File: config.mk
export PLATFORM = asap7
export DESIGN_NAME = pio_reg_target_flat
export DESIGN_NICKNAME = d
export VERILOG_FILES = /design/src/rtl/pio_pkg.sv /design/src/rtl/pio_if.sv /design/src/rtl/pio_rd_pipe.sv /design/src/rtl/pio_reg_target.sv /design/src/flat_wrapper.sv
export SDC_FILE = /design/constraint.sdc
export NUM_CORES = 1
export LEC_CHECK = 0
export BUFFER_PORTS_ARGS = -buffer_cell BUFx2_ASAP7_75t_R
export CORE_MARGIN = 1
export CORE_UTILIZATION = 40
export CORNER = TC
export CTS_CLUSTER_DIAMETER = 10
export DETAILED_ROUTE_END_ITERATION = 12
export GPL_TIMING_DRIVEN = 1
export PLACE_DENSITY = 0.73
export SLEW_MARGIN = 20
export SYNTH_ARGS = -nofsm -noshare
export SYNTH_HDL_FRONTEND = slang
export SYNTH_SLANG_ARGS = --single-unit
File: constraint.sdc
# times in ps, capacitances in fF
create_clock -name i_clk -period 405 [get_ports i_clk]
set_input_delay 101.25 -clock i_clk [delete_from_list [all_inputs] [get_ports i_clk]]
set_output_delay 101.25 -clock i_clk [all_outputs]
set_load 1 [all_outputs]
File: src/rtl/pio_pkg.sv
// Shared types and constants for the PIO register-target slice.
package pio_pkg;

    localparam int unsigned PIO_ADDR_W = 16;
    localparam int unsigned PIO_DATA_W = 32;
    localparam int unsigned ERR_CNT_W  = 16;

    // Offsets of the special registers, relative to the number of CTRL registers.
    localparam int unsigned STATUS_REL  = 0;
    localparam int unsigned ERR_CNT_REL = 1;

    typedef struct packed {
        logic                  vld;
        logic                  rw;
        logic [PIO_ADDR_W-1:0] addr;
        logic [PIO_DATA_W-1:0] data_w;
    } pio_cmd_t;

    function automatic logic [PIO_ADDR_W-1:0] status_ofs(input int unsigned num_regs);
        return PIO_ADDR_W'(num_regs + STATUS_REL);
    endfunction

    function automatic logic [PIO_ADDR_W-1:0] err_cnt_ofs(input int unsigned num_regs);
        return PIO_ADDR_W'(num_regs + ERR_CNT_REL);
    endfunction

endpackage

File: src/rtl/pio_if.sv
// PIO bus segment: command from initiator, read response from target.
interface pio_if;
    import pio_pkg::*;

    logic                  cmd_vld;
    logic                  rw;
    logic [PIO_ADDR_W-1:0] addr;
    logic [PIO_DATA_W-1:0] data_w;
    logic [PIO_DATA_W-1:0] data_r;
    logic                  rd_vld;

    modport master (
        output cmd_vld, rw, addr, data_w,
        input  data_r, rd_vld
    );

    modport slave (
        input  cmd_vld, rw, addr, data_w,
        output data_r, rd_vld
    );

endinterface

File: src/rtl/pio_rd_pipe.sv
// Fixed-latency valid/data delay line for read responses, with synchronous flush.
module pio_rd_pipe
    import pio_pkg::*;
#(
    parameter int unsigned RD_LATENCY = 2
) (
    input  logic                  i_clk,
    input  logic                  i_flush,
    input  logic                  i_vld,
    input  logic [PIO_DATA_W-1:0] i_data,
    output logic                  o_vld,
    output logic [PIO_DATA_W-1:0] o_data
);

    logic [RD_LATENCY-1:0] r_vld;
    logic [PIO_DATA_W-1:0] r_data [RD_LATENCY];

    always_ff @(posedge i_clk) begin
        if (i_flush) begin
            r_vld <= '0;
            for (int i = 0; i < int'(RD_LATENCY); i++) begin
                r_data[i] <= '0;
            end
        end else begin
            r_vld[0]  <= i_vld;
            // Data is zeroed when not valid so the output never shows stale values.
            r_data[0] <= i_vld ? i_data : '0;
            for (int i = 1; i < int'(RD_LATENCY); i++) begin
                r_vld[i]  <= r_vld[i-1];
                r_data[i] <= r_data[i-1];
            end
        end
    end

    assign o_vld  = r_vld[RD_LATENCY-1];
    assign o_data = r_data[RD_LATENCY-1];

endmodule

File: src/rtl/pio_reg_target.sv
// PIO register-bank target: CTRL registers, read-only STATUS and a saturating
// error counter, with fixed-latency pipelined read responses.
module pio_reg_target
    import pio_pkg::*;
#(
    parameter logic [PIO_ADDR_W-1:0] BASE_ADDR  = 16'h0100,
    parameter int unsigned           NUM_REGS   = 8,
    parameter int unsigned           RD_LATENCY = 2
) (
    input  logic                           i_clk,
    input  logic                           i_reset,
    pio_if.slave                           io_pio,
    input  logic [PIO_DATA_W-1:0]          i_status_in,
    output logic [NUM_REGS*PIO_DATA_W-1:0] o_regs_out
);

    pio_cmd_t              w_cmd;
    logic [PIO_ADDR_W-1:0] w_offset;
    logic                  w_hit;
    logic                  w_wr;
    logic                  w_rd;
    logic [PIO_DATA_W-1:0] w_rd_data;

    logic [PIO_DATA_W-1:0] r_ctrl [NUM_REGS];
    logic [ERR_CNT_W-1:0]  r_err_cnt;

    assign w_cmd = '{vld: io_pio.cmd_vld, rw: io_pio.rw, addr: io_pio.addr,
                     data_w: io_pio.data_w};

    // Addresses below BASE_ADDR wrap to large offsets and fall outside the window.
    assign w_offset = w_cmd.addr - BASE_ADDR;
    assign w_hit    = w_cmd.vld && i_reset && (w_offset <= err_cnt_ofs(NUM_REGS));
    assign w_wr     = w_hit && w_cmd.rw;
    assign w_rd     = w_hit && !w_cmd.rw;

    always_ff @(posedge i_clk) begin
        if (!i_reset) begin
            for (int i = 0; i < int'(NUM_REGS); i++) begin
                r_ctrl[i] <= '0;
            end
            r_err_cnt <= '0;
        end else begin
            for (int i = 0; i < int'(NUM_REGS); i++) begin
                if (w_wr && (w_offset == PIO_ADDR_W'(i))) begin
                    r_ctrl[i] <= w_cmd.data_w;
                end
            end
            if (w_wr && (w_offset == err_cnt_ofs(NUM_REGS))) begin
                r_err_cnt <= '0;
            end else if (w_wr && (w_offset == status_ofs(NUM_REGS)) && (r_err_cnt != '1)) begin
                r_err_cnt <= r_err_cnt + ERR_CNT_W'(1);
            end
        end
    end

    always_comb begin
        w_rd_data = '0;
        for (int i = 0; i < int'(NUM_REGS); i++) begin
            if (w_offset == PIO_ADDR_W'(i)) begin
                w_rd_data = r_ctrl[i];
            end
        end
        if (w_offset == status_ofs(NUM_REGS)) begin
            w_rd_data = i_status_in;
        end
        if (w_offset == err_cnt_ofs(NUM_REGS)) begin
            w_rd_data = {{(PIO_DATA_W-ERR_CNT_W){1'b0}}, r_err_cnt};
        end
    end

    pio_rd_pipe #(
        .RD_LATENCY (RD_LATENCY)
    ) u_rd_pipe (
        .i_clk   (i_clk),
        .i_flush (!i_reset),
        .i_vld   (w_rd),
        .i_data  (w_rd_data),
        .o_vld   (io_pio.rd_vld),
        .o_data  (io_pio.data_r)
    );

    for (genvar g = 0; g < int'(NUM_REGS); g++) begin : g_regs_out
        assign o_regs_out[g*PIO_DATA_W +: PIO_DATA_W] = r_ctrl[g];
    end

endmodule

File: src/flat_wrapper.sv
// flat-port wrapper written by rule: the top's interface ports become plain ports
module pio_reg_target_flat import pio_pkg::*;
#(
    parameter logic [PIO_ADDR_W-1:0] BASE_ADDR  = 16'h0100,
    parameter int unsigned           NUM_REGS   = 8,
    parameter int unsigned           RD_LATENCY = 2
)
  (i_clk, i_reset, i_status_in, o_regs_out, io_pio_cmd_vld, io_pio_rw, io_pio_addr, io_pio_data_w, io_pio_data_r, io_pio_rd_vld);
  pio_if io_pio_i ();
  input  logic i_clk;
  input  logic i_reset;
  input  logic [PIO_DATA_W-1:0] i_status_in;
  output logic [NUM_REGS*PIO_DATA_W-1:0] o_regs_out;
  input wire logic [$bits(io_pio_i.cmd_vld)-1:0] io_pio_cmd_vld;
  input wire logic [$bits(io_pio_i.rw)-1:0] io_pio_rw;
  input wire logic [$bits(io_pio_i.addr)-1:0] io_pio_addr;
  input wire logic [$bits(io_pio_i.data_w)-1:0] io_pio_data_w;
  output wire logic [$bits(io_pio_i.data_r)-1:0] io_pio_data_r;
  output wire logic [$bits(io_pio_i.rd_vld)-1:0] io_pio_rd_vld;
  assign io_pio_i.cmd_vld = io_pio_cmd_vld;
  assign io_pio_i.rw = io_pio_rw;
  assign io_pio_i.addr = io_pio_addr;
  assign io_pio_i.data_w = io_pio_data_w;
  assign io_pio_data_r = io_pio_i.data_r;
  assign io_pio_rd_vld = io_pio_i.rd_vld;
  pio_reg_target #(.BASE_ADDR(BASE_ADDR), .NUM_REGS(NUM_REGS), .RD_LATENCY(RD_LATENCY)) u_core (.i_clk(i_clk), .i_reset(i_reset), .io_pio(io_pio_i), .i_status_in(i_status_in), .o_regs_out(o_regs_out));
endmodule
Word level (Yosys, flattened, before mapping)
Memory sizes are Yosys's and may differ from the RTL's.
Cells that the tools add are included.
Widths: inputs -> output; s select.
{"block": "totals", "ramBits": 320, "memories": 2, "register_bits": 18, "in_bits": 84, "output_inout_bits": 289}
{"name": "u_core.r_ctrl", "depth": 8, "word_bits": 32, "rd": 8, "rd_clocked_by_memory_dff": 0, "write_ports": 8, "line": "pio_reg_target.sv:24", "rtl": "logic [PIO_DATA_W-1:0] r_ctrl [NUM_REGS];"}
{"name": "u_core.u_rd_pipe.r_data", "depth": 2, "word_bits": 32, "rd": 2, "rd_clocked_by_memory_dff": 0, "write_ports": 2, "line": "pio_rd_pipe.sv:16", "rtl": "logic [PIO_DATA_W-1:0] r_data [RD_LATENCY];"}
{"block": "classes", "order_cmp": 1, "eq_ne": 10, "n_addsub": 2, "n_reduce_logical": 18, "n_mux": 47, "bitwise_logic": 11}
{"op": "$mux 32", "count": 21}
{"op": "$eq 16x3->1 const B", "count": 4}
{"op": "$eq 16x2->1 const B", "count": 2}
{"op": "$eq 16x4->1 const B", "count": 2}
{"op": "$mux 1", "count": 26}
{"op": "$add 16x1->16 const B", "count": 1}
{"op": "$eq 16x1->1 const B", "count": 1}
{"op": "$le 16x4->1 const B", "count": 1}
{"op": "$logic_not 16->1", "count": 1}
{"op": "$ne 16x16->1 const B", "count": 1}
{"op": "$sub 16x9->16 const B", "count": 1}
{"op": "$logic_and 1x1->1", "count": 15}
{"op": "$or 1x1->1", "count": 10}
{"op": "$reduce_or 2->1", "count": 1}
{"op": "$logic_not 1->1", "count": 1}
{"op": "$not 1->1", "count": 1}

Logic depth before layout (Yosys ltp)
Gate-level depths: netlist of run 1.
{"block": "logic_depth", "ltp_word": 14, "depth_mapped": 10}

Cells and area by module
Synthesis of run 1 repeated with hierarchy kept, for this count alone.
{"block": "hier_totals", "cells_unflattened": 1772, "area_unflattened_um2": 227.273}
{"mod": "pio_reg_target", "n_inst": 1, "seq_area_each_um2": 79.315, "area_each_um2": 193.200, "cells_per_inst": 1564}
{"mod": "pio_rd_pipe", "n_inst": 1, "seq_area_each_um2": 19.246, "area_each_um2": 34.073, "cells_per_inst": 208}

Least setup slack after synthesis of run 1
Ideal clock, no wire load.
{"block": "synth_timing", "kind": "input port to flip-flop", "from": "input io_pio_addr[13]", "to": "memory u_core.u_rd_pipe.r_data[0][10]", "t_arrival_ps": 403.8, "t_required_ps": 384.7, "path_buffers": 2, "path_stages": 9, "setup_time_ps": 20.3, "slack_ps": -19.1, "cell_sequence": "OR4x1 -> OR5x1 -> BUFx6f -> OR4x1 -> BUFx6f -> OA222x2 -> OA211x2 -> OAI21x1 -> AO32x2"}
{"item": "start, declared", "line": "flat_wrapper.sv:16", "rtl": "input wire logic [$bits(io_pio_i.addr)-1:0] io_pio_addr;"}
{"item": "end, declared", "line": "pio_rd_pipe.sv:16"}

==> results of run 1 <==
[cell type report]
type	instances	area share
clock buffers	28	0.0267
clock inverters	6	0.00198
inverters	320	0.0543
multi-input cells	906	0.351
flip-flops and latches	338	0.382
well taps	170	0.0192
repair buffers	507	0.165
[Yosys cell counts, drive strengths merged, types with 5 or more instances]
library cell  count  share of area
OAI21            14         0.0076
AND4              8         0.0038
AO32             56          0.031
DFFHQN          338           0.46
OR3              22         0.0090
INV             320          0.065
AND3            206          0.084
BUF             151          0.054
AO221            15          0.010
AOI221           11          0.010
OR2              27          0.011
AND2             16         0.0065
AO21            239          0.098
NAND2            31          0.013
AO22             10         0.0061
OR4              20         0.0095
OA22             18          0.012
AND5              5         0.0027
OA222            23          0.019
OR5               5         0.0027
AOI21            21          0.011
NOR2             76          0.031
OA211            11         0.0060
OA21             62          0.030
[worst register-to-register path, stage delays in order (launching register included)]
cell      delay, ps
DFFHQNx1         69
OR4x1            47
OR5x1            52
AND5x1           37
BUFx3            28
NAND2x1          17
OR3x1            24
XNOR2x2          36
AND2x2           19
[flip-flops by register name, summed over array words and instances (netlist names)]
signal                   flops
u_core.r_ctrl              256
u_core.u_rd_pipe.r_data     64
u_core.r_err_cnt            16
u_core.u_rd_pipe.r_vld       2
[final timing paths]
check | from | end | slack [ps] | cells past startpoint
max | io_pio_addr[5] | u_core.r_ctrl[0][70]$_SDFFCE_PN0P_ | 35 | 10
min | i_status_in[27] | u_core.u_rd_pipe.r_data[0][27]$_SDFF_PP0_ | 37 | 3
max reg2reg | u_core.r_err_cnt[12]$_SDFFE_PP0P_ | u_core.r_err_cnt[13]$_SDFFE_PP0P_ | 71 | 8
min reg2reg | u_core.u_rd_pipe.r_data[0][1]$_SDFF_PN0_ | u_core.u_rd_pipe.r_data[0][33]$_SDFF_PN0_ | 45 | 1
[power breakdown]
part | leakage, nW | switching [W] | internal [W]
logic | 201 | 0.0000414 | 0.0000197
clock network | 11.1 | 0.000351 | 0.000357
registers | 73.9 | 0.000000000230 | 0.000988
[per-stage QoR]
stage / utilization / cell area (µm²) / setup WS (ps) / setup TNS, ps / cells
6_report: 0.486 / 258 / 35.0 / 0 / 2275
3_5_place_dp: 0.471 / 250 / -51.4 / -10499 / 2240
3_3_place_gp: 0.471 / 250 / -48.1 / -10016 / 2240
2_1_floorplan: - / 215 / -13.8 / -212 / 1715
5_1_grt: 0.486 / 258 / 32.1 / 0 / 2275
4_1_cts: 0.485 / 257 / 42.5 / 0 / 2274
[per-layer routing]
layer | up-vias | track usage
M1 | 6515 | -
M2 | 9483 | 0.289
M3 | 1725 | 0.238
M4 | 331 | 0.0594
M5 | 2 | 0.0329
M6 | 0 | 0
M7 | - | 0.000176
[logic make-up (layout without fill, tap and decap cells)]
logic type | after synthesis | in the layout
buffers and inverters | 471 | 861
AOI/OAI and AO/OA | 483 | 483
DFF | 338 | 338
xor gates and xnor gates | 5 | 5
and+or+nand+nor | 418 | 418
[layout by cell type, fill, tap and decap left out, types with 18 or more instances in the layout]
master	n
OR2x2	27
NAND2x1	31
DFFHQNx1	338
AND3x1	206
OA22x2	18
OA222x2	23
OR3x1	21
AO21x1	239
OR4x1	20
AO32x1	53
BUFx3	80
BUFx6f	53
AOI21x1	21
INVx1	319
OA21x2	62
BUFx2	373
NOR2x1	75
==> results.yml, run 1 <==
floorplan:
  die_x_um: 25.2
  die-area_um2: 633
  rows: 85
  initial_core_util: 0.404
  io_pins: 373
  fp.dieH_um: 25.2
  core_area_um2: 530
global_routing:
  grt_pass1_wl_mm: 9.85
  grt-ovfl-total: 0
  grt_max_degree: 196
  first_global_vias: 16000
  gr-usage-all-layers: 0.126
synthesis:
  syn_inst: 1715
  syn_area_per_cell_um2: 0.125
  synthSimpleGateAreaFrac: 0.175
  yosys_warnings: 1
  syn_nets: 1799
  yosysSeqAreaShare: 0.460
  synth-xor-area-share: 0.00374
  synth-adder-area-share: 0
  ys_ff_latch: 338
  syn_area_um2: 214
  synth_compound_area_frac: 0.243
  synth_flop_cell: "DFFHQNx1"
  yosysUniqueCellTypes: 35
  synth_comb_area_leader: "compound AO/OA/AOI/OAI gates"
  synthArstFlopShare: 0
critical_path:
  cp_top_family: "simple AND/OR/NAND/NOR gates"
  cp-end-kind: "flop"
  critical_path_class: "input pin to flop"
  cp_cell_sequence: "BUFx2 > OR4x1 > OR5x1 > BUFx3 > OR3x1 > BUFx6f > OR3x1 > BUFx6f > AND3x1 > AO21x1"
  worst_setup_path_start_kind: "input pin"
  crit_slowest_cell: "OR5x1"
  max_stage_delay_ps: 70
  worstPathArrival_ps: 452
  worst-path-max-fanout: 19
  worst-path-buf-inv: 4
  required_ps: 487
clock_tree:
  cts.sinks: 338
  clk_latency_ps: 91
  holdBufCountCts: 0
  cts_root_buf: "BUFx8"
  clockBufferDepth: 3
  cts_resized: 0
  numCtsBuffers: 19
  cts.htree.levels: 1
  cts_tree: "built"
  clk_pin_slew_ps: 17
  cts_setup_buffers: 0
placement:
  port_buffers: 372
  routabilityCongestion: 0.625
  place_hpwl_mm: 5.47
detailed_routing:
  drtAntennaViolNets: 0
  wl_m2_mm: 2.40
  first_iter_violations: 406
  wl_per_cell_um: 3.05
  routed_via_density: 7.94
  wirelength_mm: 6.93
  route.m3.wl_mm: 3.08
  drt_first_pass_iters: 4
  top_layer_used: "M6"
  drc: 0
  wl_m4_mm: 1.16
  via_count: 18100
timing:
  period_needed_ps: 370
  setup_viol: 0
  fmax_mhz: 2700
  tightest_slew_ps: 170
  whs_ps: 36.5
  report.final.slew_viol_count: 0
  finClkSkew_ps: 8.26
  fin_crit_sh: 0.914
  hold_viol_final: 0
  relSlewSlack: 0.470
  rsz0062_at_grt: "false"
run:
  maxCapViolCount: 0
finish:
  fillers: 2709
  syn2layout_area_growth_pct: 20.3
  final_nets: 2176
  num_antenna_cells: 0
  register_area_um2: 98.6
  drive_above_1_share: 0.338
  multi_input_area_um2: 90.4
power_and_ir_drop:
  leakagePower_nw: 286
  ir_worst_vdd_mv: 2.95
  power.density_nw_per_um2: 6810
  finalPower_w: 0.00176
worst_hold_path:
  hold_path_class: "input pin to flop"
run_status:
  status: "complete, no violations"
Note: power is estimated with default switching activity, not from simulation.
==> run 2, diff against run 1 <==
--- a/config.mk
+++ b/config.mk
@@ -13,7 +13,8 @@
 export DETAILED_ROUTE_END_ITERATION = 12
 export GPL_TIMING_DRIVEN = 1
 export PLACE_DENSITY = 0.73
-export SLEW_MARGIN = 20
 export SYNTH_ARGS = -nofsm -noshare
 export SYNTH_HDL_FRONTEND = slang
+export SYNTH_HIERARCHICAL = 1
+export SYNTH_MINIMUM_KEEP_SIZE = 0
 export SYNTH_SLANG_ARGS = --single-unit
==> run 2 against run 1 <==
Global-route usage down 0.85 points. Final area grew 3.2%. Clock skew down 1.0 ps. Routed wire length decreased by 1.0%. First-iteration DRC count increased by 30%.
==> results.yml, run 2 <==
run_status:
  status: "complete, no violations"
critical_path:
  cp-end-kind: "flop"
  critical_path_class: "input pin to flop"
  ff2ff_path_depth: 7
  required_ps: 486
  worst_r2r_startpoint: "u_core/r_err_cnt[2]$_SDFFE_PP0P_"
  startpoint: "io_pio_addr[12]"
  worstPathArrival_ps: 451
  reg2reg_to: "u_core/r_err_cnt[9]$_SDFFE_PP0P_"
  cp-endpoint: "u_core/r_ctrl[0][8]$_SDFFCE_PN0P_"
  worst_setup_path_start_kind: "input pin"
  reg2reg_slack_ps: 87
  worst-path-max-fanout: 21
placement:
  dpl.cell_count: 2245
  port_buffers: 372
  place_area_um2: 257
  place_hpwl_mm: 5.24
  routabilityCongestion: 0.639
synthesis:
  syn_inst: 1772
  syn_nets: 1856
  synth_top_area_frac: 0.434
  yosys-top-cells-count: "338 x DFFHQNx1, 289 x INVx1, 202 x AND3x1"
  synthTopCellsByArea: "DFFHQNx1 43%, AND3x1 7.8%, AO21x1 7.1%"
  synthArstFlopShare: 0
  yosysUniqueCellTypes: 42
  syn_area_um2: 227
  yosysSeqAreaShare: 0.434
  synth_most_common_cell: "DFFHQNx1"
  synth_top_cell_by_area: "DFFHQNx1"
  yosys_warnings: 34
  synth_flop_cell: "DFFHQNx1"
  ys_ff_latch: 338
  syn_area_per_cell_um2: 0.128
detailed_routing:
  drc: 0
  drt_first_pass_iters: 6
  wl_m4_um: 943
  first_iter_violations: 528
  route.m3.wl_mm: 3.01
  drtAntennaViolNets: 0
  wl_m2_mm: 2.54
  routed_via_density: 7.86
  via_count: 17900
  wirelength_mm: 6.86
  wl_per_cell_um: 3.01
finish:
  drive_above_1_share: 0.394
  largestRegisters: "u_core/r_ctrl: 256 flops, u_core/u_rd_pipe/r_data: 64 flops, u_core/r_err_cnt: 16 flops"
  final_common_cell: "BUFx2"
  final_nets: 2178
  final_cell_mix: "374 x BUFx2, 338 x DFFHQNx1, 288 x INVx1"
  fillers: 2816
  largest_reg_flops: 256
  top_register: "u_core/r_ctrl"
  final_area_um2: 266
  final_cells: 2282
  num_antenna_cells: 0
  syn2layout_area_growth_pct: 17.1
run:
  maxCapViolCount: 0
clock_tree:
  cts.sinks: 338
  cts_tree: "built"
  cts_resized: 0
  clockBufferDepth: 3
  clk_latency_ps: 91
  holdBufCountCts: 0
  numCtsBuffers: 20
  cts.htree.levels: 1
  cts_root_buf: "BUFx8"
  cts_setup_buffers: 0
  clk_pin_slew_ps: 15
floorplan:
  rows: 87
  die-area_um2: 667
  initial_core_util: 0.407
  die_x_um: 25.8
  core_area_um2: 558
  fp.dieH_um: 25.8
  io_pins: 373
power_and_ir_drop:
  leakagePower_nw: 293
  ir_worst_vdd_mv: 3.18
  finalPower_w: 0.00186
  power.density_nw_per_um2: 6970
global_routing:
  first_global_vias: 16100
  grt_pass1_wl_mm: 9.82
  gr-usage-all-layers: 0.118
  grt-ovfl-total: 0
  grt_max_degree: 195
timing:
  whs_ps: 46.3
  report.final.slew_viol_count: 0
  hold_viol_final: 0
  fin_crit_sh: 0.914
  relSlewSlack: 0.434
  finClkSkew_ps: 7.23
  tightest_slew_ps: 181
  fmax_mhz: 2700
  period_needed_ps: 370
  rsz0062_at_grt: "false"
  setup_viol: 0
worst_hold_path:
  hold_path_class: "flop to flop"
-- run 2: through the flow --
| step | setup slack [ps] | TNS [ps] | utilization |
|---|---|---|---|
| after floorplan | -17.3 | -455 | - |
| after CTS | 44.1 | 0 | 0.476 |
| after detailed placement | -43.5 | -9856 | 0.460 |
| after global placement | -42.5 | -9636 | 0.460 |
| after global routing | 37.1 | 0 | 0.477 |
| final | 34.7 | 0 | 0.477 |
-- run 2: final cells by class --
class | instances | area, µm² | area share
flip-flops and latches | 338 | 98.6 | 0.370
inverters | 302 | 13.5 | 0.0509
repair buffers | 466 | 38.6 | 0.145
clock inverters | 6 | 1.06 | 0.00400
well taps | 174 | 5.07 | 0.0191
multi-input cells | 966 | 101 | 0.381
clock buffers | 30 | 7.71 | 0.0290
-- run 2: report_power, final --
group | internal [W] | switching (W) | total [W]
Sequential | 0.000989 | 0.0000000000283 | 0.000989
Clock | 0.000405 | 0.000369 | 0.000775
Combinational | 0.0000313 | 0.0000606 | 0.0000922
-- run 2: worst min path at each step --
stage,start,end,slack [ps],cells after the start
finish,u_core/u_rd_pipe/r_data[0][12]$_SDFF_PP0_,u_core/u_rd_pipe/r_data[0][44]$_SDFF_PP0_,46,1
detailed placement,u_core/u_rd_pipe/r_data[0][26]$_SDFF_PP0_,u_core/u_rd_pipe/r_data[0][58]$_SDFF_PP0_,49,1
CTS,io_pio_data_w[2],u_core/r_ctrl[0][2]$_SDFFCE_PN0P_,43,2
global route,io_pio_data_w[2],u_core/r_ctrl[0][2]$_SDFFCE_PN0P_,42,2
global placement,u_core/u_rd_pipe/r_data[0][15]$_SDFF_PP0_,u_core/u_rd_pipe/r_data[0][47]$_SDFF_PP0_,49,1
floorplan,u_core/u_rd_pipe/r_data[0][29]$_SDFF_PP0_,u_core/u_rd_pipe/r_data[0][61]$_SDFF_PP0_,48,1
-- run 2: cell families after synthesis --
| family | count (synthesis) | synth area share |
|---|---|---|
| flops | 338 | 0.434 |
| simple gates | 461 | 0.196 |
| compound gates | 500 | 0.247 |
| buf+inv | 468 | 0.120 |
| xor+xnor | 5 | 0.00353 |
-- run 2: metal layers --
layer / track usage / part of all wire
M3: 0.217 / 0.44
M5: 0.0381 / 0.052
M6: 0 / 0
M7: 0.00158 / 0.0015
M4: 0.0532 / 0.14
M2: 0.270 / 0.37
-- run 2: worst max-delay path, stage by stage --
cell,delay (ps)
BUFx2,16
OR4x1,53
OR5x2,74
BUFx6f,27
OR2x4,39
OR4x1,50
BUFx6f,30
AND3x1,25
AO21x1,23
==> run 3, diff against run 2 <==
--- a/config.mk
+++ b/config.mk
@@ -12,7 +12,7 @@
 export CTS_CLUSTER_DIAMETER = 10
 export DETAILED_ROUTE_END_ITERATION = 12
 export GPL_TIMING_DRIVEN = 1
-export PLACE_DENSITY = 0.73
+export PLACE_DENSITY = 0.69
 export SYNTH_ARGS = -nofsm -noshare
 export SYNTH_HDL_FRONTEND = slang
 export SYNTH_HIERARCHICAL = 1
==> run 3 against run 2 <==
The run now ends with max-slew violations unresolved. Flip-flop and latch count unchanged. Core utilization down 0.21 points. Clock-buffer cell count down 2. Highest routed layer is now M5. Clock power down 7.7%. Clock skew up 2.3 ps. Routed wire length down 1.4%. Worst setup slack better by 0.37 ps. Non-clock buffer count up 2. Maximum frequency up 0.10%. Global-route usage down 0.21 points. Worst hold slack worse by 2.0 ps. Via count down 0.70%.
==> results.yml, run 3 (synthesis gave the netlist of run 2 again) <==
detailed_routing:
  via_count: 17800
  first_iter_violations: 508
  drc: 0
  drt_first_pass_iters: 4
  wl_per_cell_um: 2.97
  routed_via_density: 7.81
  wirelength_mm: 6.77
  drtAntennaViolNets: 0
power_and_ir_drop:
  power.density_nw_per_um2: 6780
  ir_worst_vdd_mv: 3.30
  leakagePower_nw: 292
  finalPower_w: 0.00179
timing:
  period_needed_ps: 370
  hold_viol_final: 0
  whs_ps: 44.3
  rsz0062_at_grt: "false"
  relSlewSlack: -0.186
  finClkSkew_ps: 9.53
  report.final.slew_viol_count: 70
  fmax_mhz: 2700
  tightest_slew_ps: 380
  fin_crit_sh: 0.914
  setup_viol: 0
run:
  maxCapViolCount: 0
clock_tree:
  numCtsBuffers: 19
  cts_resized: 0
  cts_tree: "built"
  cts.htree.levels: 1
  clk_latency_ps: 92
  holdBufCountCts: 0
  cts_setup_buffers: 0
  clockBufferDepth: 3
  cts_root_buf: "BUFx8"
  cts.sinks: 338
  clk_pin_slew_ps: 16
worst_hold_path:
  hold_path_class: "flop to flop"
finish:
  final_common_cell: "BUFx2"
  largestRegisters: "u_core/r_ctrl: 256 flops, u_core/u_rd_pipe/r_data: 64 flops, u_core/r_err_cnt: 16 flops"
  final_cell_mix: "377 x BUFx2, 338 x DFFHQNx1, 288 x INVx1"
  final_cells: 2281
  top_register: "u_core/r_ctrl"
  syn2layout_area_growth_pct: 16.5
  drive_above_1_share: 0.394
  num_antenna_cells: 0
  final_nets: 2179
  largest_reg_flops: 256
critical_path:
  worst_setup_path_start_kind: "input pin"
  crit_slowest_cell: "OR5x2"
  required_ps: 487
  max_stage_delay_ps: 76
  worstPathArrival_ps: 452
  crit_top_cell: "OR4x1"
  cp-end-kind: "flop"
  cp_cell_sequence: "BUFx2 > OR4x1 > OR5x2 > BUFx3 > OR3x1 > OR4x1 > BUFx6f > AND3x1 > AO21x1"
  critical_path_class: "input pin to flop"
  worst-path-max-fanout: 21
placement:
  place_hpwl_mm: 5.20
  port_buffers: 372
  dpl.cell_count: 2248
  routabilityCongestion: 0.619
run_status:
  violations: "max-slew violations"
  status: "finished, violations left"
global_routing:
  first_global_vias: 16000
  grt_pass1_wl_mm: 9.62
  grt_max_degree: 195
  grt-ovfl-total: 0
  gr-usage-all-layers: 0.116
floorplan:
  fp.dieH_um: 25.8
  die-area_um2: 667
  initial_core_util: 0.407
  die_x_um: 25.8
  core_area_um2: 558
  io_pins: 373
  rows: 87
-- run 3: cell count changes in the layout (fill, tap and decap cells not counted), sizes merged --
cell and change:
CKINVDC -1
-- run 3: power by group --
part / leakage (nW) / total (W) / internal (W) / switching [W]
Clock: 11.2 / 0.000715 / 0.000359 / 0.000356
Combinational: 207 / 0.0000915 / 0.0000311 / 0.0000602
Sequential: 73.9 / 0.000988 / 0.000988 / 0.0000000000271
-- run 3: critical path, delay by kind of cell --
kind	cells	cell delay (ps)
buffers and inverters	3	79
AO/OA/AOI/OAI	1	23
AND/OR/NAND/NOR	5	239
-- run 3: worst paths after layout --
path                                        startpoint                                         to  slack (ps)  cells after the start
max                                    io_pio_addr[12]          u_core/r_ctrl[0][5]$_SDFFCE_PN0P_          35                      9
min          u_core/u_rd_pipe/r_data[0][20]$_SDFF_PP0_  u_core/u_rd_pipe/r_data[0][52]$_SDFF_PP0_          44                      1
max reg2reg           u_core/r_err_cnt[0]$_SDFFE_PP0P_           u_core/r_err_cnt[9]$_SDFFE_PP0P_          89                      7
min reg2reg  u_core/u_rd_pipe/r_data[0][20]$_SDFF_PP0_  u_core/u_rd_pipe/r_data[0][52]$_SDFF_PP0_          44                      1
-- run 3: routing by layer --
metal | track usage | up-vias | wire length [µm]
M7 | 0.0000833 | - | 0
M5 | 0.0299 | 0 | 285
M4 | 0.0448 | 280 | 834
M6 | 0 | 0 | 0
M1 | - | 6583 | -
M3 | 0.222 | 1430 | 3070
M2 | 0.269 | 9528 | 2580
-- run 3: cell type report --
cell class | instances | area, µm²
inverter | 302 | 13.5
clock buffer | 28 | 6.85
fill | 2861 | 293
timing repair buffer | 468 | 38.6
clock inverter | 5 | 0.787
multi-input combinational | 966 | 101
tap | 174 | 5.07
sequential | 338 | 98.6
-- run 3: metrics by stage --
| stage | worst slack (ps) | area [µm²] | TNS (ps) | utilization |
|---|---|---|---|---|
| floorplan | -17.3 | 228 | -455 | - |
| global placement | -45.1 | 257 | -9605 | 0.461 |
| detailed placement | -47.1 | 257 | -10230 | 0.461 |
| CTS | 45.9 | 265 | 0 | 0.475 |
| global route | 39.0 | 265 | 0 | 0.475 |
| finish | 35.0 | 265 | 0 | 0.475 |
